<file path="src/rtl/instr_fetch.sv">
// Instruction fetch stage: IDLE/FETCH/HOLD sequencer that owns pc,
// the registered instruction and the retired-instruction counter.
module instr_fetch #(
   parameter int DW = 16,
   parameter int AW = 15
) (
   input  logic          clk,
   input  logic          rst,
   input  logic          run,
   output logic          imem_req,
   output logic [AW-1:0] imem_addr,
   input  logic          imem_ack,
   input  logic [DW-1:0] imem_rdata,
   output logic [DW-1:0] instr,
   output logic          instr_valid,
   input  logic          instr_ready,
   input  logic          instr_type,
   input  logic          cmd_j1,
   input  logic          cmd_j2,
   input  logic          cmd_j3,
   input  logic          zr,
   input  logic          ng,
   input  logic [AW-1:0] a_val,
   output logic [AW-1:0] pc,
   output logic [15:0]   retired
);

   typedef enum logic [1:0] {
      S_IDLE  = 2'd0,
      S_FETCH = 2'd1,
      S_HOLD  = 2'd2
   } state_t;

   state_t        r_state;
   state_t        w_next;
   logic [AW-1:0] r_pc;
   logic [DW-1:0] r_instr;
   logic [15:0]   r_retired;

   logic          w_in_idle;
   logic          w_in_fetch;
   logic          w_in_hold;
   logic          w_capture;
   logic          w_retire;
   logic          w_cond;
   logic          w_taken;
   logic [AW-1:0] w_pc_inc;
   logic [AW-1:0] w_pc_next;

   assign w_in_idle  = (r_state == S_IDLE);
   assign w_in_fetch = (r_state == S_FETCH);
   assign w_in_hold  = (r_state == S_HOLD);

   assign w_capture = w_in_fetch & imem_ack;
   assign w_retire  = w_in_hold & instr_ready;

   // lt / eq / gt against the ALU result; only C-instructions may jump
   assign w_cond = (cmd_j1 & ng)
                 | (cmd_j2 & zr)
                 | (cmd_j3 & ~ng & ~zr);
   assign w_taken = instr_type & w_cond;

   assign w_pc_inc  = r_pc + {{(AW-1){1'b0}}, 1'b1};
   assign w_pc_next = w_taken ? a_val : w_pc_inc;

   always_ff @(posedge clk or posedge rst) begin
      if (rst) begin
         r_state <= S_IDLE;
      end else begin
         r_state <= w_next;
      end
   end

   always_comb begin
      w_next = r_state;
      unique case (1'b1)
         w_in_idle: begin
            if (run) w_next = S_FETCH;
         end
         w_in_fetch: begin
            if (imem_ack) w_next = S_HOLD;
         end
         w_in_hold: begin
            if (instr_ready)
               w_next = run ? S_FETCH : S_IDLE;
         end
         default: w_next = S_IDLE;
      endcase
   end

   always_comb begin
      imem_req    = 1'b0;
      instr_valid = 1'b0;
      unique case (1'b1)
         w_in_fetch: imem_req    = 1'b1;
         w_in_hold:  instr_valid = 1'b1;
         default: begin
            imem_req    = 1'b0;
            instr_valid = 1'b0;
         end
      endcase
   end

   always_ff @(posedge clk or posedge rst) begin
      if (rst) begin
         r_instr <= '0;
      end else if (w_capture) begin
         r_instr <= imem_rdata;
      end
   end

   always_ff @(posedge clk or posedge rst) begin
      if (rst) begin
         r_pc      <= '0;
         r_retired <= '0;
      end else if (w_retire) begin
         r_pc      <= w_pc_next;
         r_retired <= r_retired + 16'd1;
      end
   end

   assign imem_addr = r_pc;
   assign pc        = r_pc;
   assign instr     = r_instr;
   assign retired   = r_retired;

endmodule
</file>
<file path="config.mk">
export PLATFORM = ihp-sg13g2
export DESIGN_NAME = instr_fetch
export DESIGN_NICKNAME = d
export VERILOG_FILES = /design/src/rtl/instr_fetch.sv
export SDC_FILE = /design/constraint.sdc
export NUM_CORES = 1
export LEC_CHECK = 0
export ABC_AREA = 0
export BUFFER_PORTS_ARGS = -buffer_cell sg13g2_buf_2
export CAP_MARGIN = 20
export CORE_MARGIN = 35
export CORE_UTILIZATION = 45
export DETAILED_ROUTE_END_ITERATION = 8
export PLACE_DENSITY = 0.72
export SETUP_SLACK_MARGIN = 0.1
export SLEW_MARGIN = 0
export SYNTH_ARGS = -nofsm -noshare
export SYNTH_HDL_FRONTEND = slang
export SYNTH_SLANG_ARGS = --single-unit
</file>
<file path="constraint.sdc">
create_clock -name clk -period 2.7 [get_ports clk]
set_input_delay 0.135 -clock clk [delete_from_list [all_inputs] [get_ports clk]]
set_output_delay 0.135 -clock clk [all_outputs]
set_load 0.02 [all_outputs]
</file>
## Yosys cells after proc, flatten, opt, wreduce, memory -nomap -nowiden

Index checks and enable logic that the tools add are counted.
Widths: inputs -> output; s select.

| cells by class | value |
|---|---|
| $add $sub $neg | 2 |
| equal/unequal tests | 5 |
| muxes and demuxes | 8 |
| bitwise operators | 11 |
| reduce and logical (&&, ||, !) cells | 2 |

Operators with widths:

| kind | number |
|---|---|
| $add 16x1->16 const B | 1 |
| $add 15x1->15 const B | 1 |
| $mux 15 | 1 |
| $and 1x1->1 | 7 |
| $mux 2 | 3 |
| $ne 2x2->1 const B | 3 |
| $pmux 2 s3 | 1 |
| $mux 1 | 3 |
| $reduce_and 3->1 | 1 |
| $eq 2x1->1 const B | 1 |
| $eq 2x2->1 const B | 1 |
| $logic_not 2->1 | 1 |
| $not 1->1 | 2 |
| $or 1x1->1 | 2 |

| word-level totals | value |
|---|---|
| register bits after elaboration | 49 |
| input port bits | 42 |
| output and inout bits | 64 |
| logic and storage cells | 32 |

## Longest topological paths before layout

Gate-level depths: netlist (run 1).

| logic depth | value |
|---|---|
| word-level depth | 6 |
| mapped depth | 8 |

## Least setup slack after synthesis (run 1)

Ideal clock, no wire load.

| timing | value |
|---|---|
| kind | register -> register |
| start | register r_retired[1] (netlist: retired[1]) |
| end | register r_retired[15] (netlist: retired[15]) |
| library setup time | 0.124 ns |
| arrival | 1.133 ns |
| required time | 2.576 ns |
| setup slack | 1.442 ns |
| cell stages (with the launch flop) | 6 |
| buffers on the path | 0 |
| clock period less this slack | 1.258 ns |
| cells stage by stage | dfrbpq_1 -> nand4_1 -> nor4_2 -> and3_1 -> nand3_1 -> xnor2_1 |

| on the way | value |
|---|---|
| word-level cells in the longest chain between the ends | 1 |

RTL lines:

| what | RTL line | RTL |
|---|---|---|
| start, declared | 38 | `logic [15:0] r_retired;` |
| start signal, assigned | 118 | `r_retired <= r_retired + 16'd1;` |
| $add 16x1->16 | 118 |  |

No other way between the ends.
A chain may end at the register's enable or synchronous reset.

## Final worst setup path (run 1)

| timing | value |
|---|---|
| start | register r_retired[0] (netlist: retired[0]) |
| end | register r_retired[15] (netlist: retired[15]) |

Same word-level chain as after synthesis.

==> results.json, run 1 <==
{
  "die_h_um": 169,
  "cts_setup_buffers": 0,
  "synth.top_cell.area_share": 0.549,
  "synth.largest_area_cell": "dfrbpq_1",
  "max_freq_ghz": 0.723,
  "antenna_found_initial": 0,
  "ys.flop_type": "dfrbpq_1",
  "worst-path-buf-inv": 0,
  "clock_sinks": 49,
  "hold_end": "instr[12]",
  "vias": 2000,
  "slew_viol_final": 0,
  "io_pins": 106,
  "worstHoldStart": "imem_rdata[12]",
  "register_area_um2": 2400,
  "nFillCells": 502,
  "r2r_slack_ns": 1.32,
  "place_hpwl_mm": 9.38,
  "grt_pass1_wl_mm": 16.2,
  "synth_cell_types": 26,
  "final_common_cell": "buf_2",
  "final_cell_mix": "buf_2, dfrbpq_1, inv_1, mux2_1, buf_1",
  "powerDensity_nw_per_um2": 456,
  "nets": 389,
  "path_class": "flip-flop to flip-flop",
  "cts_resized": 0,
  "routed_wl_mm": 11.1,
  "layout-drive-gt1-share": 0.332,
  "crit_chain": "nand4_1 > nor4_2 > and3_1 > nand3_1 > xnor2_1",
  "worstSetupStartpoint": "retired[0]",
  "numPortBuffers": 105,
  "place.gp.congestion": 0.526,
  "ctsLongestPathBuffers": 2,
  "cts_tree": "done",
  "syn_inst": 239,
  "finalSetupTns_ns": 0,
  "worst_ep_required_time_ns": 2.82,
  "status": "finished clean",
  "worst_r2r_path_depth": 5,
  "yosysSeqAreaShare": 0.549,
  "wl_metal4_um": 161,
  "crit_path_top_delay_cell": "nor4_2",
  "crit_family": "simple AND/OR/NAND/NOR gates",
  "route.metal3.wl_mm": 4.23,
  "endpoint_kind": "flip-flop",
  "yosys_warnings": 1,
  "core-area_um2": 9300,
  "max_stage_delay_ns": 0.36,
  "grt_overflow_total": 0,
  "grt_max_degree": 9,
  "cts_htree_levels": 3,
  "clkSlewWorstSetupHoldPaths_ns": 0.05,
  "ctsHoldBuffers": 0,
  "multiInputGateArea_um2": 1660,
  "grt_usage": 0.0525,
  "fanout_violations": 0,
  "arrival_ns": 1.50,
  "wl_metal2_mm": 6.72,
  "ir_drop_mv": 4.21,
  "period_needed_ns": 1.38,
  "cap_violations": 0,
  "hold_violations": 0,
  "grt_pass1_vias": 2097,
  "cts_buffers": 9,
  "hold_ws_ns": 0.0910,
  "wl_per_cell_um": 31.6,
  "setup_viol": 0,
  "ys_seq_elements": 49,
  "dieArea_um2": 28400,
  "viasPerCell": 5.68,
  "ys_top_cells_by_area": "dfrbpq_1, mux2_1, xnor2_1",
  "finalCritPeriodShare": 0.513,
  "worst-path-max-fanout": 8,
  "n_antenna_cell": 0,
  "hold_path.class": "primary input to flip-flop",
  "clock_latency_ns": 0.23,
  "fin_skew_ns": 0.00978,
  "drtIter0Drc": 117,
  "num_tap_cells": 0,
  "p_leak_nw": 273,
  "rsz0062_at_grt": "false",
  "tightest_slew_ns": 0.349,
  "die_w_um": 169,
  "start_util": 0.470,
  "setup.worst_path.start_class": "flip-flop",
  "route.detailed.drc": 0,
  "slew_headroom": 0.861,
  "syn_to_final_growth_pct": 24.2,
  "synth_nets": 281,
  "dr.pass1.iters": 4,
  "avgSynthCellArea_um2": 18.3,
  "rr_endpoint": "retired[15]",
  "holdPathStages": 2,
  "timing.rr.start": "retired[0]",
  "ant_nets": 0,
  "syn_area_um2": 4370,
  "rows": 25,
  "ctsRootBufferMaster": "buf_4"
}
worst max-delay path by stage:
stage | endpoint | slack (ns) | cells past startpoint
2_1_floorplan | retired[15] | 1.44 | 5
3_3_place_gp | retired[15] | 1.36 | 6
3_5_place_dp | retired[15] | 1.33 | 6
4_1_cts | retired[15] | 1.30 | 5
5_1_grt | retired[15] | 1.16 | 5
6_report | retired[15] | 1.32 | 5
flip-flops by register name (all words and copies together) (netlist names):
register / cells
instr: 16
retired: 16
imem_addr: 15
r_state: 2
report_power, final:
| group | switching, mW | total, mW | internal (mW) |
|---|---|---|---|
| Sequential | 0.122 | 1.42 | 1.30 |
| Clock | 0.160 | 0.291 | 0.131 |
| Combinational | 0.447 | 0.770 | 0.323 |
| Total | 0.729 | 2.48 | 1.75 |
cell type report:
class	instances	share of cell area
Clock buffer	9	0.0241
Clock inverter	7	0.00702
Inverter	21	0.0210
Multi-Input combinational cell	143	0.306
Sequential cell	49	0.442
Timing Repair Buffer	123	0.199
kinds of logic after synthesis:
logic type	Yosys count	share of synthesized area
simple gates	74	0.161
flops	49	0.549
buf+inv	47	0.0702
compound gates	29	0.0663
mux	24	0.0996
xor+xnor	16	0.0531
through the flow:
stage / setup slack (ns) / std cells / util / total power [mW] / instance area, um2
final: 1.32 / 352 / 0.584 / 2.48 / 5430
after global routing: 1.16 / 352 / 0.584 / 2.61 / 5430
after CTS: 1.30 / 352 / 0.584 / 2.51 / 5430
after detailed placement: 1.33 / 336 / 0.566 / 2.22 / 5260
after global placement: 1.36 / 336 / 0.566 / 2.20 / 5260
after floorplan: 1.44 / 239 / - / 1.87 / 4370
Yosys cell counts (2+ instances only):
| cell type | instances |
|---|---|
| dfrbpq_1 | 49 |
| buf_1 | 24 |
| mux2_1 | 24 |
| inv_1 | 21 |
| nand3_1 | 16 |
| o21ai_1 | 15 |
| nand2_1 | 13 |
| xnor2_1 | 13 |
| a22oi_1 | 9 |
| nor2_1 | 9 |
| nor3_1 | 8 |
| and2_1 | 6 |
| nand4_1 | 4 |
| nor4_1 | 4 |
| a21oi_1 | 3 |
| and4_1 | 3 |
| nand2b_1 | 3 |
| xor2_1 | 3 |
| a221oi_1 | 2 |
| and3_1 | 2 |
| buf_2 | 2 |
| nor4_2 | 2 |
routing by layer:
| metal | GRT usage | vias to the layer above | part of all wire |
|---|---|---|---|
| Metal5 | 0 | - | 0 |
| Metal4 | 0 | 0 | 0.014 |
| Metal3 | 0.0717 | 35 | 0.38 |
| Metal2 | 0.147 | 897 | 0.60 |
| Metal1 | - | 1068 | - |
Note: power is estimated with default switching activity, not from simulation.
==> run 2, diff against run 1 <==
==> constraint.sdc (replaced) <==
create_clock -name clk -period 1.4 [get_ports clk]
set_input_delay 0.07 -clock clk [delete_from_list [all_inputs] [get_ports clk]]
set_output_delay 0.07 -clock clk [all_outputs]
set_load 0.02 [all_outputs]
==> run 2 against run 1 <==
Effect of this change:
- non-clock buffer count increased by 16
- critical path depth unchanged
- first-iteration DRC count increased by 19%
- clock power increased by 92%
- largest power group unchanged
==> results.json, run 2 (synthesis results as in run 1) <==
{
  "cts_buffers": 9,
  "path_class": "flip-flop to flip-flop",
  "grt_pass1_wl_mm": 15.9,
  "slew_viol_final": 0,
  "vias": 2073,
  "crit_path_top_delay_cell": "nor4_2",
  "finalCritPeriodShare": 0.851,
  "cts_htree_levels": 3,
  "worst-path-max-fanout": 7,
  "fanout_violations": 0,
  "register_area_um2": 2400,
  "die_h_um": 169,
  "stdcell_count": 368,
  "tightest_slew_ns": 0.264,
  "final_cell_mix": "buf_2, dfrbpq_1, inv_1, mux2_1, buf_1",
  "worst_ep_required_time_ns": 1.50,
  "setup.worst_path.start_class": "flip-flop",
  "io_pins": 106,
  "timing.rr.start": "imem_addr[0]",
  "holdPathStages": 2,
  "clkSlewWorstSetupHoldPaths_ns": 0.05,
  "arrival_ns": 1.29,
  "slew_headroom": 0.895,
  "wl_per_cell_um": 30.5,
  "routed_wl_mm": 11.2,
  "start_util": 0.470,
  "clock_latency_ns": 0.23,
  "rr_endpoint": "imem_addr[13]",
  "hold_end": "instr[15]",
  "crit_family": "simple AND/OR/NAND/NOR gates",
  "rows": 25,
  "ctsLongestPathBuffers": 2,
  "worst_r2r_path_depth": 5,
  "path_depth": 5,
  "grt_max_degree": 9,
  "clock_sinks": 49,
  "stdcell_area_um2": 5600,
  "cts_tree": "done",
  "p_leak_nw": 259,
  "viasPerCell": 5.63,
  "die_w_um": 169,
  "setup_slack_ns": 0.208,
  "status": "finished clean",
  "period_needed_ns": 1.19,
  "place_area_um2": 5330,
  "nFillCells": 514,
  "finalSetupTns_ns": 0,
  "antenna_found_initial": 0,
  "dp_slack_ns": 0.190,
  "drtIter0Drc": 139,
  "core-area_um2": 9300,
  "cap_violations": 0,
  "r2r_slack_ns": 0.21,
  "hold_path.class": "primary input to flip-flop",
  "ir_drop_mv": 5.44,
  "post-place-cells": 344,
  "grt_pass1_vias": 2082,
  "place.gp.congestion": 0.526,
  "worstHoldStart": "imem_rdata[15]",
  "dr.pass1.iters": 4,
  "ant_nets": 0,
  "syn_to_final_growth_pct": 28.1,
  "dieArea_um2": 28400,
  "fin_skew_ns": 0.00586,
  "hold_violations": 0,
  "ctsRootBufferMaster": "buf_4",
  "grt_usage": 0.0517,
  "numPortBuffers": 105,
  "crit_chain": "nand4_1 > nor4_2 > buf_1 > a221oi_1 > nor4_1",
  "final_common_cell": "buf_2",
  "route.detailed.drc": 0,
  "powerDensity_nw_per_um2": 857,
  "max_stage_delay_ns": 0.27,
  "nets": 405,
  "worst-path-buf-inv": 1,
  "rsz0062_at_grt": "false",
  "n_antenna_cell": 0,
  "endpoint_kind": "flip-flop",
  "max_freq_ghz": 0.839,
  "setup_viol": 0,
  "multiInputGateArea_um2": 1660,
  "num_tap_cells": 0,
  "grt_overflow_total": 0,
  "layout-drive-gt1-share": 0.334,
  "place_hpwl_mm": 9.27
}
==> run 2: area by class of cell <==
type	count	area share
inverter	21	0.0204
sequential	49	0.429
clock buffer	9	0.0233
timing repair buffer	139	0.224
clock inverter	7	0.00680
multi-input combinational	143	0.297
==> run 2: worst max path at each step <==
stage	start	slack, ns	endpoint
2_1_floorplan	retired[1]	0.14	retired[15]
3_3_place_gp	ng	0.23	imem_addr[6]
3_5_place_dp	imem_addr[0]	0.19	imem_addr[14]
4_1_cts	imem_addr[0]	0.18	imem_addr[14]
5_1_grt	r_state[0]	0.11	imem_addr[10]
6_report	imem_addr[0]	0.21	imem_addr[13]
==> run 2: routing by layer <==
layer,track usage,vias up,routed length (um)
Metal5,0,-,0
Metal4,0,0,231
Metal3,0.0755,41,4430
Metal2,0.138,933,6560
Metal1,-,1099,-
==> run 2: worst register-to-register path: cells and delay by family (launching register included) <==
family          cells  stage delay [ns]
compound gates      1             0.08
buf+inv             1             0.15
flops               1             0.25
simple gates        3             0.57
==> run 2: stage by stage <==
step                      hold slack (ns)  power [mW]  utilization
after floorplan                     0.153        3.61            -
after global placement              0.251        4.28        0.574
after detailed placement            0.261        4.30        0.574
after CTS                         0.00811        4.86        0.592
after global routing              0.00242        5.06        0.602
final                              0.0240        4.80        0.602
==> run 2: report_power, final <==
group	total, mW	switching, mW	internal [mW]
sequential	2.73	0.229	2.50
clock	0.560	0.308	0.252
combinational	1.51	0.864	0.646
total	4.80	1.40	3.40
==> run 2: repair_timing <==
action,CTS,global route
hold endpoints to repair,0,4
hold buffers,0,4
resized for setup,0,1
endpoints found under the setup margin,0,5
setup buffers,0,4
==> run 3, diff against run 2 <==
==> constraint.sdc (replaced) <==
create_clock -name clk -period 1.42 [get_ports clk]
set_input_delay 0.071 -clock clk [delete_from_list [all_inputs] [get_ports clk]]
set_output_delay 0.071 -clock clk [all_outputs]
set_load 0.01 [all_outputs]
==> run 3 against run 2 <==
Effect of this change:
- total power is 5.7% lower
- global-route usage is essentially flat
- via count decreased by 1.1%
- clock skew is 0.0020 ns higher
- worst hold slack got worse by 0.0052 ns
- worst setup slack lost 0.0036 ns
- die area stayed put
- design area decreased by 0.75%
- critical path type unchanged
- critical endpoint is now imem_addr[14]
- largest power group unchanged
==> results.json, run 3 (synthesis results as in run 1) <==
{
  "status": "finished clean",
  "core-area_um2": 9300,
  "rsz0062_at_grt": "false",
  "start_util": 0.470,
  "post-place-cells": 344,
  "hold_violations": 0,
  "drtIter0Drc": 117,
  "finalSetupTns_ns": 0,
  "setup_viol": 0,
  "layout-drive-gt1-share": 0.339,
  "period_needed_ns": 1.22,
  "setup_slack_ns": 0.204,
  "stdcell_count": 363,
  "setup.worst_path.start_class": "flip-flop",
  "seq_power_share": 0.595,
  "ctsRootBufferMaster": "buf_4",
  "io_pins": 106,
  "ctsLongestPathBuffers": 2,
  "grt_usage": 0.0520,
  "antenna_found_initial": 0,
  "grt_use_metal4": 0,
  "arrival_ns": 1.33,
  "cts_buffers": 9,
  "final_common_cell": "buf_2",
  "route.detailed.drc": 0,
  "place.gp.congestion": 0.526,
  "num_tap_cells": 0,
  "worst-path-buf-inv": 0,
  "n_antenna_cell": 0,
  "die_w_um": 169,
  "worst_ep_required_time_ns": 1.54,
  "max_stage_delay_ns": 0.31,
  "dieArea_um2": 28400,
  "clkPwrFrac": 0.123,
  "ir_drop_mv": 8.35,
  "p_sw_mw": 1.18,
  "slew_viol_final": 0,
  "finalCritPeriodShare": 0.856,
  "grt_overflow_total": 0,
  "hold_path.class": "primary input to flip-flop",
  "grt_pass1_wl_mm": 16.0,
  "worst-path-max-fanout": 6,
  "tightest_slew_ns": 0.306,
  "p_comb_frac": 0.282,
  "grt_util_metal3": 0.0718,
  "grt_busiest_layer": "Metal2",
  "clock_sinks": 49,
  "multiInputGateArea_um2": 1670,
  "post-route-util": 0.598,
  "ant_nets": 0,
  "nets": 400,
  "fanout_violations": 0,
  "p_leak_nw": 268,
  "nFillCells": 495,
  "place_hpwl_mm": 9.27,
  "fin_skew_ns": 0.00786,
  "crit_chain": "nand3_1 > nor4_2 > nand2_1 > or4_1 > nand4_1",
  "clock_latency_ns": 0.24,
  "cts_htree_levels": 3,
  "clkSlewWorstSetupHoldPaths_ns": 0.05,
  "grt_max_degree": 9,
  "cts_setup_buffers": 0,
  "cts_tree": "done",
  "die_h_um": 169,
  "dr.pass1.iters": 4,
  "powerDensity_nw_per_um2": 814,
  "dp_slack_ns": 0.193,
  "rows": 25,
  "path_class": "flip-flop to flip-flop",
  "max_freq_ghz": 0.823,
  "numPortBuffers": 105,
  "swShare": 0.262,
  "cap_violations": 0,
  "vias": 2051,
  "final_cell_mix": "buf_2, dfrbpq_1, inv_1, mux2_1, buf_1",
  "syn_to_final_growth_pct": 27.1,
  "crit_path_top_delay_cell": "nor4_2",
  "crit_family": "simple AND/OR/NAND/NOR gates",
  "routed_wl_mm": 11.1,
  "metal2_usage": 0.144,
  "endpoint_kind": "flip-flop",
  "wl_per_cell_um": 30.7,
  "register_area_um2": 2400,
  "viasPerCell": 5.65,
  "grt_pass1_vias": 2086,
  "p_total_mw": 4.52,
  "p_int_mw": 3.34,
  "slew_headroom": 0.878
}
[run 3: cell count changes in the layout (fill, tap and decap cells not counted)]
cell	delta
nor4_2	+1
buf_1	-3
dlygate4sd3_1	-1
nor4_1	-1
buf_4	-1
[run 3: per-layer routing]
| metal | vias to the layer above | wire length (um) |
|---|---|---|
| Metal5 | - | 0 |
| Metal4 | 0 | 234 |
| Metal3 | 50 | 4370 |
| Metal2 | 913 | 6540 |
| Metal1 | 1088 | - |
[run 3: power by group through the flow]
stage	registers [mW]	logic, mW	clock network (mW)
floorplan	2.76	0.575	0
global placement	2.70	1.29	0
detailed placement	2.72	1.30	0
CTS	2.70	1.30	0.575
global route	2.74	1.41	0.624
finish	2.69	1.28	0.555
[run 3: through the flow]
stage               hold slack (ns)  cell area (um2)
finish                       0.0188             5560
global route               0.000477             5560
CTS                         0.00838             5500
detailed placement            0.259             5330
global placement              0.252             5330
floorplan                     0.154             4370
[run 3: what timing repair did]
action	CTS	global route
endpoints found under the hold margin	0	3
resized for setup	0	1
hold buffers	0	3
setup endpoints to repair	0	2
[run 3: tightest hold or removal path, cell delays in order]
cell and delay, ns:
buf_2 0.06, o21ai_1 0.04, o21ai_1 0.05
[run 3: area by class of cell]
class	count	area share
inverter	21	0.0206
clock buffer	9	0.0235
sequential	49	0.432
timing repair buffer	134	0.216
clock inverter	7	0.00686
multi-input combinational	143	0.301
[run 3: worst paths after layout]
| kind | from | to | slack [ns] | depth (start not counted) |
|---|---|---|---|---|
| hold reg to reg | retired[15] | retired[15] | 0.29 | 1 |
| hold / removal | run | r_state[0] | 0.02 | 3 |
| min in group asynchronous | rst | instr[11] | 0.14 | 2 |
| setup reg to reg | imem_addr[9] | imem_addr[14] | 0.20 | 5 |
| max in group asynchronous | rst | r_state[0] | 0.82 | 4 |
| setup / recovery | imem_addr[9] | imem_addr[14] | 0.20 | 5 |
